$ cat src/rtl/spi_master_tx.sv
// SPI mode-0 master transmitter (CPOL=0, CPHA=0, MSB first, CS active low).
// Outputs are registered from the next-state values, so each output changes
// on the same clk edge as the state it belongs to, with no combinational path.
`timescale 1ns/1ps
module spi_master_tx #(
  parameter int N       = 8,
  parameter int CLK_DIV = 4
) (
  input  logic         clk,
  input  logic         reset,
  input  logic         start,
  input  logic [N-1:0] data_in,
  output logic         SCK,
  output logic         MOSI,
  output logic         CS,
  output logic         busy,
  output logic         done
);

  localparam int CNT_W = $clog2(CLK_DIV);
  localparam int BIT_W = $clog2(N) + 1;
  localparam logic [CNT_W-1:0] CNT_LAST = CNT_W'(CLK_DIV - 1);
  localparam logic [BIT_W-1:0] BIT_LOAD = BIT_W'(N - 1);

  typedef enum logic [2:0] {
    IDLE  = 3'd0,
    SETUP = 3'd1,
    HIGH  = 3'd2,
    LOW   = 3'd3,
    GAP   = 3'd4
  } state_t;

  state_t           state_q, state_d;
  logic [CNT_W-1:0] cnt_q, cnt_d;
  logic [BIT_W-1:0] bit_q, bit_d;
  logic [N-1:0]     shift_q, shift_d;
  logic             sck_q, sck_d;
  logic             mosi_q, mosi_d;
  logic             cs_q, cs_d;
  logic             busy_q, busy_d;
  logic             done_q, done_d;
  logic             phase_end;

  // State, datapath and output registers; reset returns everything to idle.
  always_ff @(posedge clk or posedge reset) begin
    if (reset) begin
      state_q <= IDLE;
      cnt_q   <= '0;
      bit_q   <= '0;
      shift_q <= '0;
      sck_q   <= 1'b0;
      mosi_q  <= 1'b0;
      cs_q    <= 1'b1;
      busy_q  <= 1'b0;
      done_q  <= 1'b0;
    end else begin
      state_q <= state_d;
      cnt_q   <= cnt_d;
      bit_q   <= bit_d;
      shift_q <= shift_d;
      sck_q   <= sck_d;
      mosi_q  <= mosi_d;
      cs_q    <= cs_d;
      busy_q  <= busy_d;
      done_q  <= done_d;
    end
  end

  // Next-state logic: phase sequencing, bit counting and shifting.
  always_comb begin
    state_d   = state_q;
    shift_d   = shift_q;
    bit_d     = bit_q;
    phase_end = (cnt_q == CNT_LAST);
    case (state_q)
      IDLE: begin
        if (start) begin
          state_d = SETUP;
          shift_d = data_in;
          bit_d   = BIT_LOAD;
        end
      end
      SETUP: begin
        if (phase_end) state_d = HIGH;
      end
      HIGH: begin
        if (phase_end) begin
          state_d = LOW;
          // Present the next bit at the falling edge, unless this was the last.
          if (bit_q != '0) shift_d = shift_q << 1;
        end
      end
      LOW: begin
        if (phase_end) begin
          if (bit_q != '0) begin
            state_d = HIGH;
            bit_d   = bit_q - 1'b1;
          end else begin
            state_d = GAP;
          end
        end
      end
      GAP: begin
        if (phase_end) state_d = IDLE;
      end
      default: state_d = IDLE;
    endcase
    // Half-period counter restarts on every state change and rests in IDLE.
    if ((state_d != state_q) || (state_q == IDLE)) cnt_d = '0;
    else                                           cnt_d = cnt_q + 1'b1;
  end

  // Output decode from the upcoming state so the output flops track it.
  always_comb begin
    sck_d  = 1'b0;
    mosi_d = 1'b0;
    cs_d   = 1'b1;
    busy_d = 1'b0;
    done_d = (state_q == GAP) && (state_d == IDLE);
    case (state_d)
      SETUP, LOW: begin
        cs_d   = 1'b0;
        mosi_d = shift_d[N-1];
        busy_d = 1'b1;
      end
      HIGH: begin
        cs_d   = 1'b0;
        sck_d  = 1'b1;
        mosi_d = shift_d[N-1];
        busy_d = 1'b1;
      end
      GAP: begin
        busy_d = 1'b1;
      end
      default: ;
    endcase
  end

  assign SCK  = sck_q;
  assign MOSI = mosi_q;
  assign CS   = cs_q;
  assign busy = busy_q;
  assign done = done_q;

endmodule

$ cat config.mk
export PLATFORM = ihp-sg13g2
export DESIGN_NAME = spi_master_tx
export DESIGN_NICKNAME = d
export VERILOG_FILES = /design/src/rtl/spi_master_tx.sv
export SDC_FILE = /design/constraint.sdc
export NUM_CORES = 1
export LEC_CHECK = 0
export ABC_CLOCK_PERIOD_IN_PS = 1770
export CAP_MARGIN = 30
export CORE_MARGIN = 20
export CORE_UTILIZATION = 40
export DETAILED_ROUTE_END_ITERATION = 10
export DONT_BUFFER_PORTS = 1
export PLACE_DENSITY = 0.53
export SYNTH_ARGS = -nofsm -noshare
export SYNTH_HDL_FRONTEND = slang
export SYNTH_SLANG_ARGS = --single-unit
$ cat constraint.sdc
create_clock -name clk -period 1.77 [get_ports clk]
set_input_delay 0.0885 -clock clk [delete_from_list [all_inputs] [get_ports clk]]
set_output_delay 0.0885 -clock clk [all_outputs]
set_load 0.005 [all_outputs]
==> results.toml, run 1 <==
[timing]
drv_slew = 0
fin_setup_tns_ps = 0
setup_viol = 0
relSlewSlack_pct = 89.79
holdWs_ps = 48.48
hold_viol_final = 0
drv_fanout = 0
fmax_mhz = 866.7
fin_worst_skew_ps = 5.703
rsz0062_at_grt = "no"
setup_ws_ps = 616.2
finalCritPeriodShare_pct = 65.19
period_minus_slack_ps = 1154
tightest_slew_ps = 256.1

[route]
ant_nets = 0
vias = 811
drcViolationCount = 0
viasPerCell = 6.437
wire_per_inst_um = 24.74
dr.pass1.iters = 4
wl_um = 3117
drt_iter0_drc = 52

[final_layout]
layout-drive-gt1-share_pct = 4.762
area_growth_pct = 3.772
diodes = 0
nets = 137
stdcell_count = 126

[place]
gp_congestion = 0.4830
portBuffers = 0
pre_cts_ws_ps = 621.1
placed_cells = 118
hpwlAfterDp_um = 2305

[synth]
post_synth_num_cell_types = 28
syn-num-nets = 128
yosys_warnings = 1
netlist_instances = 117
synth.avg_cell_area_um2 = 16.86
ys_ff_latch = 22
synth_top_area_share_pct = 54.65
syn_area_um2 = 1972
yosysMostFrequentCell = "dfrbpq_1"
synth_largest_area_cell = "dfrbpq_1"
synth_commonest_cells = "22 x dfrbpq_1, 13 x o21ai_1, 11 x inv_1"
ys.flop_type = "dfrbpq_1"
ys_seq_area_share_pct = 54.65
synth_area_leaders = "dfrbpq_1 55%, o21ai_1 6.0%, a22oi_1 3.9%, inv_1 3.0%, buf_4 2.9%"

[setup_path]
cp-end-kind = "flip-flop"
crit_type = "flip-flop to flip-flop"
worstPathRequired_ps = 1830
worstReg2RegStart = "bit_q[0]$_DFFE_PP0P_"
critical_path_peak_fanout = 8
crit_path_start_kind = "flip-flop"
timing.rr.end = "shift_q[1]$_DFFE_PP0P_"
rrSetupSlack_ps = 620
worst_r2r_path_depth = 4
crit_arrival_ps = 1210

[global_route]
grt_pass1_vias = 823
grt_pass1_wl_um = 5004
antenna_found_initial = 0
grt_overflow = 0
grt.total_usage_pct = 3.800
grt_max_degree = 9

[worst_hold_path]
worst_hold_path_type = "input port to flip-flop"
hold_end = "shift_q[2]$_DFFE_PP0P_"
hold-path-cell-count = 2
hp-start = "data_in[2]"

[clocking]
cts.path.max_buffers = 2
root_buffer = "buf_4"
tritoncts = "built"
numCtsBuffers = 5
clk_pin_slew_ps = 50
cts_num_sinks = 22
h-tree-depth = 2
insertion_delay_ps = 190

[pwr]
power.leakage_nw = 157.9
power_density_nw_per_um2 = 424.9
ir_worst_vdd_v = 0.003682

[floorplanning]
ios = 16
fp.coreArea_um2 = 4473
nWellTaps = 0
start_util_pct = 44.10
fp-row-count = 17
die_x_um = 110.2
fp.dieH_um = 110.2
die-area_um2 = 12150

[flow_run]
drv_cap = 0

[outcome]
status = "complete, no violations"
report_power, final:
part,switching (mW),total (mW),internal (mW)
Clock,0.111,0.219,0.108
Sequential,0,0.642,0.642
Combinational,0.00660,0.00901,0.00240
state kept, by name (all words and copies together), names as in the netlist:
signal,cells
busy,1
CS,1
done,1
shift_q,8
MOSI,1
SCK,1
cnt_q,2
bit_q,4
state_q,3
cells by family (layout without fill, tap and decap cells):
| group | count (synthesis) | count (layout) | share of synthesized area [%] |
|---|---|---|---|
| and+or+nand+nor | 49 | 49 | 23.37 |
| AOI/OAI and AO/OA | 26 | 26 | 13.24 |
| DFF | 22 | 22 | 54.65 |
| buffers and inverters | 18 | 27 | 7.269 |
| xor gates and xnor gates | 2 | 2 | 1.472 |
per-stage QoR:
step | util (%) | cell area, um2 | power (mW)
after global routing | 45.76 | 2047 | 0.8960
after CTS | 45.76 | 2047 | 0.8752
after detailed placement | 43.53 | 1947 | 0.6576
final | 45.76 | 2047 | 0.8697
after floorplan | - | 1972 | 0.6547
after global placement | 43.53 | 1947 | 0.6574
layout make-up:
| type | count | area [um2] |
|---|---|---|
| Fill cell | 273 | 2426 |
| Sequential cell | 22 | 1078 |
| Multi-Input combinational cell | 77 | 751.2 |
| Timing Repair Buffer | 9 | 74.39 |
| Clock buffer | 5 | 72.58 |
| Inverter | 11 | 59.88 |
| Clock inverter | 2 | 10.89 |
layer usage:
metal   global-route usage (%)  up-vias  wire length, um
Metal1                       -      437                -
Metal2                   8.837      361             1577
Metal3                   6.620       13             1488
Metal4                       0        0               52
Metal5                       0        -                0
layout by cell type, fill, tap and decap left out, drive strengths merged, types with 4 or more instances in the layout:
| cell type | Yosys | routed |
|---|---|---|
| dfrbpq | 22 | 22 |
| inv | 11 | 13 |
| o21ai | 13 | 13 |
| buf | 7 | 13 |
| nor2 | 8 | 8 |
| a22oi | 7 | 7 |
| nor2b | 5 | 5 |
| nand2 | 5 | 5 |
| nor3 | 5 | 5 |
| and2 | 4 | 4 |
| nand2b | 4 | 4 |
| nand3 | 4 | 4 |
| or2 | 4 | 4 |
repair_timing:
action / 4_1_cts / 5_1_grt
hold buffers: 1 / 0
setup buffers: 0 / 0
endpoints found under the hold margin: 1 / 0
resized for setup: 0 / 0
how the worst max path moves through the flow:
stage	endpoint	from	slack (ps)	cells after the start
6_report	shift_q[1]$_DFFE_PP0P_	bit_q[0]$_DFFE_PP0P_	620	4
3_3_place_gp	shift_q[5]$_DFFE_PP0P_	bit_q[0]$_DFFE_PP0P_	680	4
2_1_floorplan	shift_q[1]$_DFFE_PP0P_	bit_q[0]$_DFFE_PP0P_	770	6
4_1_cts	shift_q[1]$_DFFE_PP0P_	bit_q[0]$_DFFE_PP0P_	620	4
5_1_grt	shift_q[2]$_DFFE_PP0P_	bit_q[0]$_DFFE_PP0P_	510	4
3_5_place_dp	shift_q[1]$_DFFE_PP0P_	bit_q[0]$_DFFE_PP0P_	620	4
worst max-delay path, stage by stage, from the launching register on:
cell and delay (ps):
dfrbpq_1 230, or4_1 280, and4_1 200, or2_1 200
o21ai_1 110
(Power assumes the default switching activity.)
==> run 2, diff against run 1 <==
--- a/config.mk
+++ b/config.mk
@@ -5,13 +5,14 @@
 export SDC_FILE = /design/constraint.sdc
 export NUM_CORES = 1
 export LEC_CHECK = 0
-export ABC_CLOCK_PERIOD_IN_PS = 1770
+export ABC_AREA = 1
+export ABC_CLOCK_PERIOD_IN_PS = 940
 export CAP_MARGIN = 30
 export CORE_MARGIN = 20
 export CORE_UTILIZATION = 40
 export DETAILED_ROUTE_END_ITERATION = 10
 export DONT_BUFFER_PORTS = 1
-export PLACE_DENSITY = 0.53
+export PLACE_DENSITY = 0.55
 export SYNTH_ARGS = -nofsm -noshare
 export SYNTH_HDL_FRONTEND = slang
 export SYNTH_SLANG_ARGS = --single-unit
==> constraint.sdc (replaced) <==
create_clock -name clk -period 0.94 [get_ports clk]
set_input_delay 0.047 -clock clk [delete_from_list [all_inputs] [get_ports clk]]
set_output_delay 0.047 -clock clk [all_outputs]
set_load 0.005 [all_outputs]
==> run 2 against run 1 <==
Net effect:
- the flow now finishes with violations (negative setup slack)
- via count is 12% higher
- sequential power up 90%
- critical path type unchanged
- maximum frequency rose by 21%
- highest routed layer unchanged
- non-clock buffer count rose by 29
- final cell count is 37% higher
- largest cell class unchanged
- hold slack lost 43 ps
- utilization up 9.8 points
- critical endpoint is now busy$_DFF_PP0_
- critical path depth increased by 4
- area after synthesis down 0.28%
==> results.toml, run 2 <==
[setup_path]
crit_type = "flip-flop to flip-flop"
cp-end-kind = "flip-flop"
worstPathRequired_ps = 1020
slowest_stage = "dfrbpq_1"
crit_path_start_kind = "flip-flop"
cp_cell_sequence = "nor2_2, nand3_1, inv_1, buf_1, nand2_2, nand2_2, buf_2, nand2b_2"
cpMostUsedCell = "nand2_2"
critical_path_peak_fanout = 3
max_stage_delay_ps = 190
worst_r2r_path_depth = 8
crit_arrival_ps = 1030

[clocking]
h-tree-depth = 2
tritoncts = "built"
clk_pin_slew_ps = 40
cts_num_sinks = 22
cts.path.max_buffers = 2
root_buffer = "buf_4"
numCtsBuffers = 5
insertion_delay_ps = 190

[pwr]
p_clk_share_pct = 24.6
p_comb_share_pct = 1.8
power_density_nw_per_um2 = 669.1
power.leakage_nw = 140.0
finalPower_mw = 1.662
p_sw_mw = 0.2214
p_seq_share_pct = 73.6
ir_worst_vdd_v = 0.007055
intPower_mw = 1.440
switching_share_pct = 13.32

[timing]
relSlewSlack_pct = 90.81
finalCritPeriodShare_pct = 101.3
drv_fanout = 0
period_minus_slack_ps = 951.9
fin_worst_skew_ps = 7.255
tightest_slew_ps = 230.5
drv_slew = 0
setup_ws_ps = -11.87
rsz0062_at_grt = "yes"
setup_viol = 1
fmax_mhz = 1051
hold_viol_final = 0

[route]
dr.pass1.iters = 4
drt_iter0_drc = 53
wire_per_inst_um = 20.18
wl_um = 3471
vias = 907
drcViolationCount = 0
ant_nets = 0
viasPerCell = 5.273

[global_route]
grt_max_degree = 9
grt_pass1_vias = 947
antenna_found_initial = 0
grt.total_usage_pct = 4.046
grt_overflow = 0
grt_pass1_wl_um = 5407

[final_layout]
area_growth_pct = 26.29
final_common_cell = "buf_1"
diodes = 0
layout-drive-gt1-share_pct = 29.65
final_cell_mix = "26 x buf_1, 19 x nand2_1, 18 x inv_1"
largest_reg_flops = 8
fill_cells = 243
design_area_um2 = 2484
top_register = "shift_q"
multiInputGateArea_um2 = 821.9
regArea_um2 = 1089
nets = 183
reg_top3 = "shift_q x8, bit_q x4, state_q x3"

[synth]
post_synth_num_cell_types = 21
netlist_instances = 128
synth_largest_area_cell = "dfrbpq_1"
syn_area_um2 = 1967
ys_seq_area_share_pct = 54.80
ys.flop_type = "dfrbpq_1"
synth_area_leaders = "dfrbpq_1 55%, nand2_1 9.2%, inv_1 4.7%, nand3_1 4.6%, o21ai_1 4.6%"
synth_mux_area_share_pct = 0
synth.avg_cell_area_um2 = 15.37
syn-num-nets = 139
ys_ff_latch = 22
synthSimpleGateAreaFrac_pct = 26.94
synth_compound_area_share_pct = 9.316
yosysMostFrequentCell = "nand2_1"
synth_top_area_share_pct = 54.80
synth_xor_area_share_pct = 1.476
yosys_warnings = 1
synth_commonest_cells = "25 x nand2_1, 22 x dfrbpq_1, 17 x inv_1"
synth_comb_area_leader = "simple AND/OR/NAND/NOR gates"

[place]
pre_cts_ws_ps = -14.04
portBuffers = 0
hpwlAfterDp_um = 2500
placed_area_um2 = 2121
gp_congestion = 0.4630

[floorplanning]
start_util_pct = 43.98
fp-row-count = 17
fp.dieH_um = 110.1
die_x_um = 110.1
die-area_um2 = 12130
fp.coreArea_um2 = 4473
nWellTaps = 0
ios = 16

[outcome]
violations = "negative setup slack"
status = "finished, violations left"

[flow_run]
drv_cap = 0

[worst_hold_path]
worst_hold_path_type = "input port to flip-flop"
hold-path-cell-count = 2
-- run 2: metrics by stage --
| step | TNS, ps | hold slack [ps] | instances | utilization, % |
|---|---|---|---|---|
| after floorplan | 0 | 146.4 | 128 | - |
| after global placement | 0 | 152.7 | 149 | 47.42 |
| after detailed placement | -14.04 | 154.0 | 149 | 47.42 |
| after CTS | 0 | 4.682 | 164 | 52.21 |
| after global routing | -439.9 | 2.271 | 172 | 55.54 |
| final | -11.87 | 5.323 | 172 | 55.54 |
-- run 2: worst paths after layout --
| kind | from | end | slack [ps] |
|---|---|---|---|
| min in group asynchronous | reset | bit_q[0]$_DFFE_PP0P_ | 240 |
| min | data_in[5] | shift_q[5]$_DFFE_PP0P_ | 5 |
| max reg2reg | bit_q[1]$_DFFE_PP0P_ | busy$_DFF_PP0_ | -10 |
| max in group asynchronous | reset | CS$_DFF_PP1_ | 640 |
| max | bit_q[1]$_DFFE_PP0P_ | busy$_DFF_PP0_ | -10 |
| min reg2reg | bit_q[3]$_DFFE_PP0P_ | bit_q[3]$_DFFE_PP0P_ | 270 |
-- run 2: critical path: cells and delay by family, from the launching register on --
kind,cells,cell delay (ps)
flops,1,190
buf+inv,3,290
simple gates,5,380
-- run 2: logic make-up (layout without fill, tap and decap cells) --
| logic type | count (synthesis) | after routing |
|---|---|---|
| AND/OR/NAND/NOR | 62 | 62 |
| flip-flops | 22 | 22 |
| buffers and inverters | 22 | 66 |
| AO/OA/AOI/OAI | 20 | 20 |
| XOR/XNOR | 2 | 2 |
-- run 2: final cells by class --
type / instances / share of cell area, %
clock inverter: 2 / 0.4383
inverter: 21 / 5.405
clock buffer: 5 / 2.922
sequential: 22 / 43.83
multi-input combinational: 84 / 33.09
timing repair buffer: 38 / 14.32
-- run 2: metal layers --
metal   vias up  share of wire, %  track usage [%]  wire [um]
Metal2      385                58            10.29       2030
Metal3       10                41            6.381       1419
Metal1      512                 -                -          -
Metal5        -                 0                0          0
Metal4        0              0.61                0         21
-- run 2: repair_timing --
action | 4_1_cts | 5_1_grt
endpoints found under the hold margin | 6 | 0
setup endpoints to repair | 3 | 19
setup buffers | 2 | 8
hold buffers | 6 | 0
resized for setup | 5 | 25
pin swaps | 0 | 11
-- run 2: power by group through the flow --
stage,logic [mW],registers (mW),clock network [mW]
2_1_floorplan,0.00879,1.24,0
3_5_place_dp,0.0150,1.24,0
4_1_cts,0.0304,1.22,0.427
3_3_place_gp,0.0148,1.24,0
6_report,0.0299,1.22,0.409
5_1_grt,0.0325,1.22,0.461
==> run 3, diff against run 2 <==
--- a/config.mk
+++ b/config.mk
@@ -5,14 +5,12 @@
 export SDC_FILE = /design/constraint.sdc
 export NUM_CORES = 1
 export LEC_CHECK = 0
-export ABC_AREA = 1
 export ABC_CLOCK_PERIOD_IN_PS = 940
 export CAP_MARGIN = 30
 export CORE_MARGIN = 20
 export CORE_UTILIZATION = 40
 export DETAILED_ROUTE_END_ITERATION = 10
 export DONT_BUFFER_PORTS = 1
-export PLACE_DENSITY = 0.55
 export SYNTH_ARGS = -nofsm -noshare
 export SYNTH_HDL_FRONTEND = slang
 export SYNTH_SLANG_ARGS = --single-unit
==> run 3 against run 2 <==
Net effect:
- the flow now finishes without violations
- sequential power about the same
- final cell count shrank 15%
- maximum frequency increased by 2.6%
- final area down 8.7%
- clock skew increased by 1.7 ps
- non-clock buffer count is 10 lower
- wire length fell by 2.6%
- clock power is 5% higher
- setup slack better by 24 ps
- combinational power decreased by 12%
==> results.toml, run 3 (synthesis results as in run 1) <==
[setup_path]
timing.rr.end = "shift_q[6]$_DFFE_PP0P_"
worstPathRequired_ps = 1000
setup.worst_path.end = "shift_q[6]$_DFFE_PP0P_"
critical_path_peak_fanout = 6
slowest_stage = "or4_1"
crit_arrival_ps = 990
worst_r2r_path_depth = 4
cp_cell_sequence = "or4_1, and4_1, or2_2, o21ai_1"
crit_start = "bit_q[3]$_DFFE_PP0P_"
rrSetupSlack_ps = 10
crit_type = "flip-flop to flip-flop"
crit_path_start_kind = "flip-flop"
worstReg2RegStart = "bit_q[3]$_DFFE_PP0P_"
max_stage_delay_ps = 230
cp-end-kind = "flip-flop"

[route]
dr.pass1.iters = 4
vias = 898
viasPerCell = 6.151
wire_per_inst_um = 23.15
drt_iter0_drc = 53
ant_nets = 0
drcViolationCount = 0
wl_um = 3380

[final_layout]
final_common_cell = "buf_1"
top_register = "shift_q"
final_cell_mix = "20 x buf_1, 17 x dfrbpq_1, 13 x inv_1, 13 x o21ai_1, 8 x nor2_1"
multiInputGateArea_um2 = 767.5
stdcell_count = 146
design_area_um2 = 2268
layout-drive-gt1-share_pct = 13.01
nets = 156
reg_top3 = "shift_q x8, bit_q x4, state_q x3"
regArea_um2 = 1087
largest_reg_flops = 8
diodes = 0
area_growth_pct = 15.00
fill_cells = 258

[floorplanning]
fp.dieH_um = 110.2
die_x_um = 110.2
ios = 16
start_util_pct = 44.10
die-area_um2 = 12150
fp-row-count = 17
nWellTaps = 0
fp.coreArea_um2 = 4473

[clocking]
insertion_delay_ps = 200
tritoncts = "built"
clk_pin_slew_ps = 50
cts.path.max_buffers = 2
root_buffer = "buf_4"
h-tree-depth = 2
cts_num_sinks = 22
numCtsBuffers = 5

[timing]
hold_viol_final = 0
holdWs_ps = 13.35
fmax_mhz = 1078
fin_worst_skew_ps = 8.912
rsz0062_at_grt = "yes"
setup_viol = 0
drv_slew = 0
relSlewSlack_pct = 92.05
drv_fanout = 0
tightest_slew_ps = 199.4
period_minus_slack_ps = 927.5
setup_ws_ps = 12.54
finalCritPeriodShare_pct = 98.67

[place]
placed_cells = 134
hpwlAfterDp_um = 2591
gp_congestion = 0.4599
portBuffers = 0
pre_cts_ws_ps = -30.14
placed_area_um2 = 2092

[worst_hold_path]
worst_hold_path_type = "input port to flip-flop"

[flow_run]
drv_cap = 0

[global_route]
grt_overflow = 0
grt_pass1_wl_um = 5486
grt_max_degree = 9
grt_pass1_vias = 906
grt.total_usage_pct = 4.070
antenna_found_initial = 0

[pwr]
finalPower_mw = 1.666
intPower_mw = 1.438
p_sw_mw = 0.2280
power.leakage_nw = 148.7
p_clk_share_pct = 25.7
p_comb_share_pct = 1.6
p_seq_share_pct = 72.7
power_density_nw_per_um2 = 734.7
ir_worst_vdd_v = 0.01121
switching_share_pct = 13.68

[outcome]
status = "complete, no violations"
-- run 3: cell count changes in the layout (fill, tap and decap cells not counted), moves of 4 or more --
cell / delta
nor2_1: +6
and2_1: +4
nand2_1: -14
nor2_2: -12
nor2b_1: +5
inv_2: -4
a21oi_1: -6
buf_1: -6
nand2_2: -10
inv_1: -5
nand3_1: -6
a22oi_1: +6
-- run 3: worst min path at each step --
stage,from,to,slack [ps],depth (start not counted)
final,data_in[6],shift_q[6]$_DFFE_PP0P_,10,2
after global routing,data_in[4],shift_q[4]$_DFFE_PP0P_,9,2
after CTS,data_in[1],shift_q[1]$_DFFE_PP0P_,0.05,2
after global placement,data_in[0],shift_q[0]$_DFFE_PP0P_,150,2
after floorplan,data_in[0],shift_q[0]$_DFFE_PP0P_,140,2
after detailed placement,data_in[0],shift_q[0]$_DFFE_PP0P_,160,2
-- run 3: critical path, delay by kind of cell (launching register included) --
kind	cells	cell delay (ps)
and+or+nand+nor	3	500
DFF	1	180
AOI/OAI and AO/OA	1	100
-- run 3: area by class of cell --
type                    instances  area share (%)
repair buffers                 28           11.60
multi-input cells              77           33.84
clock inverters                 2          0.4800
inverters                      11           2.640
flip-flops and latches         22           47.92
clock buffers                   6           3.520
-- run 3: power by group through the flow --
stage | combinational, mW | clock [mW] | sequential [mW]
floorplan | 0.00965 | 0 | 1.23
global placement | 0.0158 | 0 | 1.23
detailed placement | 0.0162 | 0 | 1.23
CTS | 0.0239 | 0.438 | 1.21
global route | 0.0280 | 0.476 | 1.21
finish | 0.0263 | 0.428 | 1.21
-- run 3: repair_timing --
item                       in CTS  in global routing
hold endpoints to repair        3                  1
setup buffers                   0                  0
hold buffers                    3                  1
resized for setup               2                  3
pin swaps                       0                  3
setup endpoints to repair       5                 12
-- run 3: stage by stage --
step	utilization, %	setup TNS [ps]
floorplan	-	-121.4
global placement	46.77	0
detailed placement	46.77	-46.49
CTS	50.10	-7.956
global route	50.71	-526.3
finish	50.71	0
-- run 3: metal layers --
layer | vias to the layer above | global-route usage (%) | wire length (um)
Metal2 | 409 | 11.19 | 1964
Metal3 | 14 | 5.796 | 1353
Metal4 | 0 | 0 | 61
Metal5 | - | 0 | 0
Metal1 | 475 | - | -
